`src/rtl/qdec_pkg.sv`:
```
// Shared types, phase encodings and phase-order helper for the quadrature
// step decoder. Build option QDEC_X4_EN (in quad_step_decoder) selects x4 decode.
package qdec_pkg;

  typedef logic [1:0] quad_t;

  typedef enum logic {INIT, TRACK} qdec_state_t;

  // Phase encodings {A,B} in up-count order
  localparam quad_t PH0 = 2'b00;
  localparam quad_t PH1 = 2'b01;
  localparam quad_t PH2 = 2'b11;
  localparam quad_t PH3 = 2'b10;

  // Up-count successor of a phase; the reverse relation gives down-count
  function automatic quad_t next_phase(input quad_t ph);
    quad_t nxt;
    case (ph)
      PH0:     nxt = PH1;
      PH1:     nxt = PH2;
      PH2:     nxt = PH3;
      default: nxt = PH0;
    endcase
    return nxt;
  endfunction

endpackage

```
`src/rtl/qdec_debounce.sv`:
```
// One encoder channel: SYNC_STAGES-flop synchronizer followed by a debounce
// counter. 'stable' reports that the synchronized input has agreed with the
// filtered value for DEB_CYCLES cycles, which the top uses to leave INIT.
module qdec_debounce #(
  parameter int SYNC_STAGES = 2,
  parameter int DEB_CYCLES  = 4,
  parameter int DEB_W       = 3
) (
  input  logic clk,
  input  logic rst_n,
  input  logic din,
  output logic filt,
  output logic stable
);

  localparam logic [DEB_W-1:0] DEB_MAX = DEB_W'(DEB_CYCLES);

  logic [SYNC_STAGES-1:0] sync_q;
  logic                   sync;
  logic [DEB_W-1:0]       cnt;
  logic [DEB_W-1:0]       stab_cnt;

  assign sync   = sync_q[SYNC_STAGES-1];
  assign stable = (stab_cnt == DEB_MAX);

  // Metastability chain; the asynchronous pin enters at bit 0
  always_ff @(posedge clk or negedge rst_n) begin
    if (!rst_n) sync_q <= '0;
    else        sync_q <= {sync_q[SYNC_STAGES-2:0], din};
  end

  // Debounce: count disagreeing cycles, adopt the new level once the count
  // has reached DEB_CYCLES; any agreeing cycle discards the pending change
  always_ff @(posedge clk or negedge rst_n) begin
    if (!rst_n) begin
      cnt  <= '0;
      filt <= 1'b0;
    end else if (sync == filt) begin
      cnt  <= '0;
    end else if (cnt == DEB_MAX) begin
      filt <= sync;
      cnt  <= '0;
    end else begin
      cnt  <= cnt + DEB_W'(1);
    end
  end

  // Stability count used only for the INIT exit; saturates at DEB_CYCLES
  always_ff @(posedge clk or negedge rst_n) begin
    if (!rst_n)                stab_cnt <= '0;
    else if (sync != filt)     stab_cnt <= '0;
    else if (stab_cnt != DEB_MAX) stab_cnt <= stab_cnt + DEB_W'(1);
  end

endmodule

```
`src/rtl/quad_step_decoder.sv`:
```
// Quadrature step decoder: two debounced channels feed a phase tracker that
// emits a one-cycle step pulse (en), a held direction (dwn) and error flags
// for illegal two-bit phase jumps.
// Build option: define QDEC_X4_EN for x4 decode (every legal transition
// steps); otherwise x1 decode (only legal transitions into phase 00 step).
module quad_step_decoder
  import qdec_pkg::*;
#(
  parameter int SYNC_STAGES = 2,
  parameter int DEB_CYCLES  = 4,
  parameter int DEB_W       = 3
) (
  input  logic clk,
  input  logic rst_n,
  input  logic a_in,
  input  logic b_in,
  input  logic err_clr,
  output logic en,
  output logic dwn,
  output logic err,
  output logic err_sticky
);

  logic        a_filt, b_filt, a_stable, b_stable;
  quad_t       filt, prev_q, prev_d;
  qdec_state_t state_q, state_d;
  logic        en_d, dwn_d, err_d, sticky_d;
  logic        step_ok;

  qdec_debounce #(.SYNC_STAGES(SYNC_STAGES), .DEB_CYCLES(DEB_CYCLES), .DEB_W(DEB_W)) u_deb_a (
    .clk(clk), .rst_n(rst_n), .din(a_in), .filt(a_filt), .stable(a_stable)
  );

  qdec_debounce #(.SYNC_STAGES(SYNC_STAGES), .DEB_CYCLES(DEB_CYCLES), .DEB_W(DEB_W)) u_deb_b (
    .clk(clk), .rst_n(rst_n), .din(b_in), .filt(b_filt), .stable(b_stable)
  );

  assign filt = {a_filt, b_filt};

`ifdef QDEC_X4_EN
  assign step_ok = 1'b1;
`else
  // x1: only legal arrivals at phase 00 produce a step
  assign step_ok = (filt == PH0);
`endif

  // Next-state and output decode; defaults hold direction and drop pulses
  always_comb begin
    state_d  = state_q;
    prev_d   = prev_q;
    en_d     = 1'b0;
    dwn_d    = dwn;
    err_d    = 1'b0;
    sticky_d = err_sticky & ~err_clr;
    case (state_q)
      INIT: begin
        if (a_stable && b_stable) begin
          prev_d  = filt;
          state_d = TRACK;
        end
      end
      TRACK: begin
        prev_d = filt;
        if (filt != prev_q) begin
          if (filt == next_phase(prev_q)) begin
            en_d = step_ok;
            if (step_ok) dwn_d = 1'b0;
          end else if (prev_q == next_phase(filt)) begin
            en_d = step_ok;
            if (step_ok) dwn_d = 1'b1;
          end else begin
            // both channels moved at once: set has priority over err_clr
            err_d    = 1'b1;
            sticky_d = 1'b1;
          end
        end
      end
      default: state_d = INIT;
    endcase
  end

  // State, previous phase and registered outputs
  always_ff @(posedge clk or negedge rst_n) begin
    if (!rst_n) begin
      state_q    <= INIT;
      prev_q     <= PH0;
      en         <= 1'b0;
      dwn        <= 1'b0;
      err        <= 1'b0;
      err_sticky <= 1'b0;
    end else begin
      state_q    <= state_d;
      prev_q     <= prev_d;
      en         <= en_d;
      dwn        <= dwn_d;
      err        <= err_d;
      err_sticky <= sticky_d;
    end
  end

endmodule
```
`config.mk`:
```
export PLATFORM = ihp-sg13g2
export DESIGN_NAME = quad_step_decoder
export DESIGN_NICKNAME = d
export VERILOG_FILES = /design/src/rtl/qdec_pkg.sv /design/src/rtl/qdec_debounce.sv /design/src/rtl/quad_step_decoder.sv
export SDC_FILE = /design/constraint.sdc
export NUM_CORES = 1
export LEC_CHECK = 0
export BUFFER_PORTS_ARGS = -buffer_cell sg13g2_buf_2
export CAP_MARGIN = 20
export CORE_AREA = 18 18 81 84
export CTS_CLUSTER_SIZE = 4
export DETAILED_ROUTE_END_ITERATION = 8
export DIE_AREA = 0 0 99 102
export PLACE_DENSITY = 0.71
export SETUP_SLACK_MARGIN = 0.4
export SLEW_MARGIN = 20
export SYNTH_ARGS = -nofsm -noshare
export SYNTH_HDL_FRONTEND = slang
export SYNTH_SLANG_ARGS = --single-unit
```
`constraint.sdc`:
```
create_clock -name clk -period 1.75 [get_ports clk]
set_input_delay 0.2625 -clock clk [delete_from_list [all_inputs] [get_ports clk]]
set_output_delay 0.2625 -clock clk [all_outputs]
set_load 0.005 [all_outputs]
```
==> out/metrics.csv, run 1 <==
metric,value,unit
status,completed,
h-tree-depth,2,
finalCriticalPeriod,0.762,ns
cts_buffers,5,
startpoint_type,register,
hp-class,in2reg,
fin_setup_tns,0,ns
hold_slack,0.146,ns
max_slew.worst_pin.slew,0.224,ns
dieArea,0.0101,mm2
skew,0.00581,ns
dp_slack,0.805,ns
maxCapViolCount,0,
n_fill_cell,222,
dp_hpwl,1790,um
vdd_ir_drop_max,7.86,mV
metal3_length,958,um
drv_fanout,0,
grt_usage,0.0363,
hold_buffers,0,
synthToLayoutAreaGrowth,4.34,%
wl_metal4,22,um
crit_type,reg2out,
antenna_found_initial,0,
max_freq,1.31,GHz
seq_area_frac_synth,0.610,
postCtsResizedCells,0,
synthCells,95,
post-cts-setup-buffers,0,
start_util,0.500,
yosysUniqueCellTypes,21,
die_h,102,um
drtIter0Drc,48,
drc_errors,0,
yosys_warnings,1,
grt_pass1_vias,672,
syn_area_per_cell,21.1,um2
power_frac_seq,0.686,
drtAntennaViolNets,0,
drive_gt1_frac,0.143,
clock_latency,0.20,ns
hold_viol_final,0,
placed_area,0.00203,mm2
critPathRequiredTime,1.49,ns
pwr-share-clk,0.111,
critical_path.top_delay_family,flip-flops,
critPathBufInv,1,
swShare,0.237,
grt_max_degree,9,
critPathMaxStageDelay,0.22,ns
cp_max_fo,3,
syn_area,0.00201,mm2
rsz0062_at_grt,no,
power_frac_comb,0.203,
final_nets,116,
grt_pass1_wl,3870,um
p_int,1200,uW
ys_ff_latch,25,
fin_area,0.00209,mm2
dp.cells,104,
cpMaxStageDelayCell,dfrbpq_1,
switching_power,373,uW
dieWidth,99,um
p_leak,0.129,uW
clockRootBuffer,buf_2,
dr.pass1.iters,4,
synth_nets,100,
diodes,0,
p_per_area,752,mW/mm2
instances_no_fill,112,
via_per_inst,5.80,
max-slew-margin-rel,0.911,
crit_arrival,0.50,ns
tritoncts,done,
num_vias,650,
drt-metal2-wl,1310,um
gp_congestion,0.455,
routed_wl,2290,um
cp_cell_sequence,buf_2,
clk_pin_slew,0.07,ns
ios,9,
setup_violations,0,
wire_per_inst,20.4,um
clkSinkCount,25,
n_tap_cell,0,
worst_slack,0.988,ns
grt_overflow,0,
port_buffers,8,
endpoint_kind,output port,
row_count,17,
core,0.00401,mm2
post-route-period-util,0.435,
drv_slew,0,
clockBufferDepth,2,
[cells in the mapped netlist, drive strengths merged]
library cell | count | area (um2)
dfrbpq | 25 | 1220
xnor2 | 10 | 145
nor2 | 9 | 65.3
nand2b | 6 | 54.4
nor2b | 6 | 54.4
nor3 | 6 | 61.7
nand2 | 4 | 29.0
nand3 | 4 | 36.3
o21ai | 4 | 36.3
xor2 | 4 | 58.1
mux2 | 3 | 56.2
nand4 | 3 | 32.7
or2 | 3 | 27.2
a21oi | 2 | 23.6
a22oi | 2 | 21.7
buf | 2 | 68.9
inv | 2 | 10.9
[sequential cells by signal, summed over array words and instances, names as in the netlist]
signal            cells
state_q               1
u_deb_b.sync_q        2
err                   1
u_deb_a.filt          1
u_deb_a.stab_cnt      3
en                    1
dwn                   1
prev_q                2
u_deb_b.filt          1
u_deb_a.sync_q        2
err_sticky            1
u_deb_a.cnt           3
u_deb_b.stab_cnt      3
u_deb_b.cnt           3
[logic make-up after synthesis]
group | count (synthesis) | synth area share
xor gates and xnor gates | 14 | 0.101
and+or+nand+nor | 41 | 0.180
muxes | 3 | 0.0280
DFF | 25 | 0.610
buffers and inverters | 4 | 0.0398
AOI/OAI and AO/OA | 8 | 0.0407
[per-layer routing]
metal | global-route usage | up-vias | share of wire
Metal1 | - | 369 | -
Metal2 | 0.0987 | 275 | 0.57
Metal3 | 0.0513 | 6 | 0.42
Metal4 | 0 | 0 | 0.0096
Metal5 | 0 | - | 0
[path summary, 6_finish.rpt]
path,endpoint,from,slack (ns),depth (start not counted)
max in group asynchronous,u_deb_b.stab_cnt[0],rst_n,1.02,3
worst max-delay path,dwn,dwn,0.99,1
worst max register to register,u_deb_a.cnt[2],u_deb_a.filt,1.00,3
min in group asynchronous,u_deb_a.cnt[2],rst_n,0.28,1
worst min-delay path,u_deb_b.sync_q[0],b_in,0.15,1
worst min register to register,u_deb_a.sync_q[1],u_deb_a.sync_q[0],0.20,0
[cell usage in the layout (no fill, tap or decap)]
cell,synthesis,routed
dfrbpq_1,25,25
buf_2,0,13
xnor2_1,10,10
nor2_1,9,9
nor2b_1,6,6
nand2b_1,6,6
nor3_1,5,5
inv_1,2,5
nand3_1,4,4
nand2_1,4,4
o21ai_1,4,4
xor2_1,4,4
or2_1,3,3
nand4_1,3,3
buf_1,0,3
mux2_1,2,2
a22oi_1,2,2
a21oi_1,1,1
a21oi_2,1,1
nor3_2,1,1
mux2_2,1,1
[layout make-up]
class / instances / area, um2 / area share
multi-input cells: 66 / 702 / 0.335
flip-flops and latches: 25 / 1220 / 0.585
clock inverters: 3 / 16.3 / 0.00780
clock buffers: 5 / 45.4 / 0.0217
repair buffers: 11 / 94.3 / 0.0451
inverters: 2 / 10.9 / 0.00520
[power groups by stage]
| stage | Clock [uW] | Combinational (uW) | Sequential (uW) |
|---|---|---|---|
| 2_1_floorplan | 0 | 338 | 1060 |
| 3_3_place_gp | 0 | 309 | 1090 |
| 3_5_place_dp | 0 | 320 | 1100 |
| 4_1_cts | 180 | 322 | 1080 |
| 5_1_grt | 201 | 364 | 1100 |
| 6_report | 174 | 320 | 1080 |
[metrics by stage]
step	utilization	total power (uW)
after detailed placement	0.507	1420
after CTS	0.522	1580
final	0.522	1570
after floorplan	-	1390
after global placement	0.507	1400
after global routing	0.522	1660
Power figures use the tool's default switching activity.
==> run 2: changes to the inputs <==
Clock period 1.75 ns to 0.8 ns, I/O delays scaled along.
==> run 2 against run 1 <==
  * The flow now finishes with violations (hold timing)
  * Cell count grew 20%
  * Global-route usage grew 0.75 points
  * Sequential power grew 120%
  * Via count grew 18%
  * Non-clock buffer count grew 22
  * Highest routed layer unchanged
  * Largest cell class unchanged
  * Clock skew grew 0.0034 ns
  * Design area grew 11%
  * Worst setup slack lost 0.86 ns
  * Sequential cell count is the same
  * Register-to-register slack lost 0.87 ns
==> out/metrics.csv, run 2 (synthesized netlist as in run 1, its figures left out) <==
metric,value,unit,change
via_per_inst,5.75,,-0.99%
crit_type,reg2reg,,
clock_latency,0.21,ns,about the same
crit_arrival,0.75,ns,+0.25 ns
hold_slack,-0.000202,ns,-0.146 ns
p_per_area,1640,mW/mm2,+120%
h-tree-depth,2,,unchanged
final_cell_mix,"buf_1 (23), buf_2 (15), dfrbpq_2 (13), dfrbpq_1 (12), xnor2_1 (10)",,
status,finished with violations,,
cp_max_fo,7,,+4
core,0.00401,mm2,unchanged
critPathRequiredTime,0.87,ns,-0.62 ns
dp_hpwl,1790,um,about the same
violations,hold timing,,
gp_congestion,0.461,,+1.3%
dieWidth,99,um,unchanged
port_buffers,8,,unchanged
maxCapViolCount,0,,unchanged
diodes,0,,unchanged
drc_errors,0,,unchanged
grt_usage,0.0438,,+0.00751
clockBufferDepth,2,,unchanged
max_slew.worst_pin.slew,0.178,ns,-0.0456 ns
drive_gt1_frac,0.299,,+0.156
rsz0062_at_grt,yes,,
ios,9,,unchanged
num_vias,770,,+18%
grt_pass1_vias,791,,+18%
drtAntennaViolNets,0,,unchanged
final_common_cell,buf_1,,
vdd_ir_drop_max,11.2,mV,+43%
hold_viol_final,1,,+1
grt_pass1_wl,4870,um,+26%
max_freq,1.49,GHz,
post-route-period-util,0.841,,
skew,0.00918,ns,+0.00337 ns
metal3_length,1150,um,+20%
drv_fanout,0,,unchanged
clk_pin_slew,0.07,ns,about the same
final_nets,138,,+19%
clockRootBuffer,buf_2,,
routed_wl,2910,um,+27%
max-slew-margin-rel,0.929,,+0.0182
drtIter0Drc,108,,+130%
row_count,17,,unchanged
utilization,0.578,,+0.0561
dr.pass1.iters,4,,unchanged
clkSinkCount,25,,unchanged
startpoint_type,register,,
drv_slew,0,,unchanged
start_util,0.500,,unchanged
p_leak,0.116,uW,-9.9%
fin_setup_tns,0,ns,unchanged
tritoncts,done,,
dieArea,0.0101,mm2,unchanged
antenna_found_initial,0,,unchanged
wl_metal4,41,um,+86%
setup_violations,0,,unchanged
finalPower,3800,uW,+140%
drt-metal2-wl,1710,um,+31%
grt_overflow,0,,unchanged
hp-class,in2reg,,
cts_buffers,5,,unchanged
wire_per_inst,21.7,um,+6.1%
grt_max_degree,9,,unchanged
finalCriticalPeriod,0.673,ns,
synthToLayoutAreaGrowth,15.6,%,
n_tap_cell,0,,unchanged
die_h,102,um,unchanged
endpoint_kind,register,,
[run 2: cell types whose count changed in the layout (fill, tap and decap cells not counted), sizes merged]
| cell | previous run | this run |
|---|---|---|
| buf | 16 | 38 |
[run 2: worst max-delay path, cell delays in order (launching register included)]
cell,delay (ns)
dfrbpq_2,0.24
or2_1,0.13
buf_1,0.08
nor3_1,0.10
[run 2: what timing repair did]
item                                    in CTS  in global routing
endpoints found under the setup margin      25                 25
setup buffers                               17                  4
gates cloned                                 0                  0
endpoints found under the hold margin        2                  2
resized for setup                            8                  4
pin swaps                                    8                  5
[run 2: cell type report]
cell class | count | area [um2]
Fill cell | 217 | 1690
Sequential cell | 25 | 1250
Multi-Input combinational cell | 66 | 738
Timing Repair Buffer | 33 | 258
Clock buffer | 5 | 45.4
Clock inverter | 3 | 16.3
Inverter | 2 | 12.7
[run 2: per-layer routing]
metal   part of all wire  up-vias  global-route usage
Metal5                 0        -                   0
Metal4             0.014        0             0.00141
Metal3              0.40        8              0.0628
Metal2              0.59      348               0.117
Metal1                 -      414                   -
[run 2: report_power, final]
group	total, uW	switching (uW)	internal, uW
combinational	998	462	536
clock	401	264	137
sequential	2400	237	2160
total	3800	963	2840
[run 2: path summary, 6_finish.rpt]
| kind | cells past startpoint | slack [ns] | endpoint | from |
|---|---|---|---|---|
| min in group asynchronous | 1 | 0.14 | u_deb_a.stab_cnt[2] | rst_n |
| setup reg to reg | 3 | 0.13 | en | u_deb_a.filt |
| setup / recovery | 3 | 0.13 | en | u_deb_a.filt |
| hold reg to reg | 0 | 0.20 | u_deb_a.sync_q[1] | u_deb_a.sync_q[0] |
| hold / removal | 1 | -0.0002 | u_deb_a.sync_q[0] | a_in |
| max in group asynchronous | 2 | 0.44 | err_sticky | rst_n |
[run 2: metrics by stage]
stage | std cells | setup slack, ns | cell area, um2
after detailed placement | 105 | 0.0904 | 2070
after CTS | 130 | 0.130 | 2270
after global placement | 105 | 0.119 | 2070
after floorplan | 95 | 0.163 | 2030
after global routing | 134 | 0.0794 | 2320
final | 134 | 0.127 | 2320
==> run 3: changes to the inputs <==
Settings changed: ABC_AREA set to 1, PLACE_DENSITY 0.71 to 0.66.
==> run 3 against run 2 <==
  * The flow still finishes with violations (hold timing)
  * Critical path type unchanged
  * Combinational power is essentially flat
  * First-iteration DRC count is 71% lower
  * Cell count increased by 3.0%
  * Fmax down 1.7%
  * Global-route usage shrank 0.29 points
  * Die area unchanged
  * Highest routed layer unchanged
  * Total power increased by 1.5%
==> out/metrics.csv, run 3 <==
metric,value,unit,change
wire_per_inst,19.4,um,-10%
critPathBufInv,0,,-1
gp_congestion,0.455,,-1.3%
routed_wl,2680,um,-7.8%
crit_type,reg2reg,,
post-route-period-util,0.856,,+0.0148
max-slew-margin-rel,0.943,,+0.0140
critPathMaxStageDelay,0.21,ns,-0.03 ns
fin_setup_tns,0,ns,unchanged
die_h,102,um,unchanged
pwr-share-clk,0.102,,-0.004
seq_area,0.00125,mm2,+0.14%
syn_area_per_cell,19.4,um2,-8.2%
cp_cell_sequence,nor3_2 > nand2_2 > nand2_2 > nand2_1 > nand2_1,,
grt_overflow,0,,unchanged
via_per_inst,5.22,,-9.1%
vdd_ir_drop_max,9.65,mV,-14%
instances_no_fill,138,,+3.0%
cpMaxStageDelayCell,dfrbpq_2,,
crit_arrival,0.78,ns,+0.03 ns
drc_errors,0,,unchanged
synthTopCellsByCount,"dfrbpq_1 (25), nand2_1 (16), inv_1 (9), nor2_1 (9), nor3_1 (6)",,
p_per_area,1680,mW/mm2,+2.5%
ys_ff_latch,25,,unchanged
seq_area_frac_synth,0.672,,+0.0613
synth_top_area_cell,dfrbpq_1,,
synth.top_cells.by_area,"dfrbpq_1 (67%), nand2_1 (6.4%), nor2_1 (3.6%), nor3_1 (3.0%), inv_1 (2.7%)",,
rsz0062_at_grt,yes,,
grt_pass1_wl,4340,um,-11%
multi_input_area,606,um2,-18%
max_slew.worst_pin.slew,0.143,ns,-0.0352 ns
drtAntennaViolNets,0,,unchanged
core,0.00401,mm2,unchanged
synthToLayoutAreaGrowth,26.0,%,
clock_latency,0.20,ns,about the same
port_buffers,8,,unchanged
dieArea,0.0101,mm2,unchanged
hp-class,in2reg,,
clockBufferDepth,2,,unchanged
final_cell_mix,"buf_1 (24), buf_2 (17), dfrbpq_2 (14), dfrbpq_1 (11), inv_1 (10)",,
p_leak,0.122,uW,+5.3%
yosysMostFrequentCell,dfrbpq_1,,
synth_flop_cell,dfrbpq_1,,
cp_max_fo,3,,-4
antenna_found_initial,0,,unchanged
hold_slack,-0.00406,ns,-0.00386 ns
placed_area,0.00198,mm2,-4.4%
finalCriticalPeriod,0.685,ns,+0.0118 ns
yosysTopAreaCellShare,0.672,,+0.0613
tritoncts,done,,
n_tap_cell,0,,unchanged
yosysUniqueCellTypes,17,,-19%
power_frac_comb,0.262,,about the same
max_freq,1.46,GHz,-1.7%
clk_pin_slew,0.07,ns,about the same
drv_fanout,0,,unchanged
grt_max_degree,9,,unchanged
wl_metal4,32,um,-22%
synth_nets,99,,-1.0%
swShare,0.255,,+0.00191
dr.pass1.iters,4,,unchanged
final_common_cell,buf_1,,
dieWidth,99,um,unchanged
h-tree-depth,2,,unchanged
critical_path.top_delay_family,simple AND/OR/NAND/NOR gates,,
num_vias,721,,-6.4%
row_count,17,,unchanged
critPathRequiredTime,0.89,ns,+0.02 ns
dp_hpwl,1640,um,-8.6%
grt_pass1_vias,761,,-3.8%
dp.cells,106,,+0.95%
syn_area,0.00182,mm2,-9.1%
grt_usage,0.0409,,-0.00292
status,finished with violations,,
drv_slew,0,,unchanged
fin_area,0.00230,mm2,-0.94%
maxCapViolCount,0,,unchanged
ios,9,,unchanged
drive_gt1_frac,0.457,,+0.158
cts_buffers,5,,unchanged
drt-metal2-wl,1580,um,-7.7%
skew,0.00333,ns,-0.00585 ns
metal3_length,1070,um,-7.5%
violations,hold timing,,
hold_viol_final,2,,+1
start_util,0.455,,-0.0457
setup_violations,0,,unchanged
p_int,2870,uW,+1.2%
endpoint_kind,register,,
switching_power,985,uW,+2.3%
synthCells,94,,-1.1%
power_frac_seq,0.637,,+0.005
drtIter0Drc,31,,-71%
startpoint_type,register,,
finalPower,3860,uW,+1.5%
clockRootBuffer,buf_2,,
final_nets,142,,+2.9%
diodes,0,,unchanged
clkSinkCount,25,,unchanged
yosys_warnings,1,,unchanged
n_fill_cell,208,,-4.1%
-- run 3: power groups by stage --
stage               registers, uW  logic, uW  clock network, uW
floorplan                    2430        501                  0
global placement             2460        631                  0
detailed placement           2470        650                  0
CTS                          2430        886                415
global route                 2480       1130                467
finish                       2450       1010                392
-- run 3: cell type report --
cell class / count / share of cell area
Multi-Input combinational cell: 55 / 0.264
Timing Repair Buffer: 36 / 0.123
Inverter: 14 / 0.0419
Clock buffer: 5 / 0.0197
Clock inverter: 3 / 0.00711
Sequential cell: 25 / 0.544
-- run 3: per-layer routing --
metal | vias up | share of wire | global-route usage
Metal1 | 405 | - | -
Metal2 | 306 | 0.59 | 0.110
Metal3 | 10 | 0.40 | 0.0583
Metal5 | - | 0 | 0
Metal4 | 0 | 0.012 | 0
-- run 3: worst paths after layout --
path                                     start           endpoint  slack, ns  cells past startpoint
setup / recovery           u_deb_b.stab_cnt[1]          prev_q[0]       0.12                      5
hold / removal                            a_in  u_deb_a.sync_q[0]     -0.004                      1
setup reg to reg           u_deb_b.stab_cnt[1]          prev_q[0]       0.12                      5
hold reg to reg              u_deb_b.sync_q[0]  u_deb_b.sync_q[1]       0.20                      0
max in group asynchronous                rst_n     u_deb_b.cnt[2]       0.45                      2
min in group asynchronous                rst_n     u_deb_a.cnt[0]       0.15                      1
-- run 3: repair_timing --
action	CTS	global route
setup buffers	18	6
setup endpoints to repair	25	25
endpoints found under the hold margin	2	2
pin swaps	5	7
gates cloned	0	0
resized for setup	13	11
-- run 3: through the flow --
| step | setup slack [ns] | util | hold WS [ns] |
|---|---|---|---|
| global placement | 0.152 | 0.493 | 0.184 |
| finish | 0.115 | 0.573 | -0.00406 |
| floorplan | 0.208 | - | 0.152 |
| detailed placement | 0.150 | 0.493 | 0.185 |
| CTS | 0.124 | 0.553 | -0.0129 |
| global route | 0.0609 | 0.573 | -0.0390 |
-- run 3: kinds of logic (layout without fill, tap and decap cells) --
group                  count (synthesis)  in the layout  synth area share
multiplexers                           1              1           0.00995
AO/OA/AOI/OAI                          8              8            0.0398
XOR/XNOR                               5              5            0.0398
buffers and inverters                 14             58            0.0488
AND/OR/NAND/NOR                       41             41             0.190
flip-flops                            25             25             0.672
-- run 3: worst reg2reg max path, stage by stage (launching register included) --
cell and delay, ns:
dfrbpq_2 0.21, nor3_2 0.13, nand2_2 0.10, nand2_2 0.05
nand2_1 0.05, nand2_1 0.04
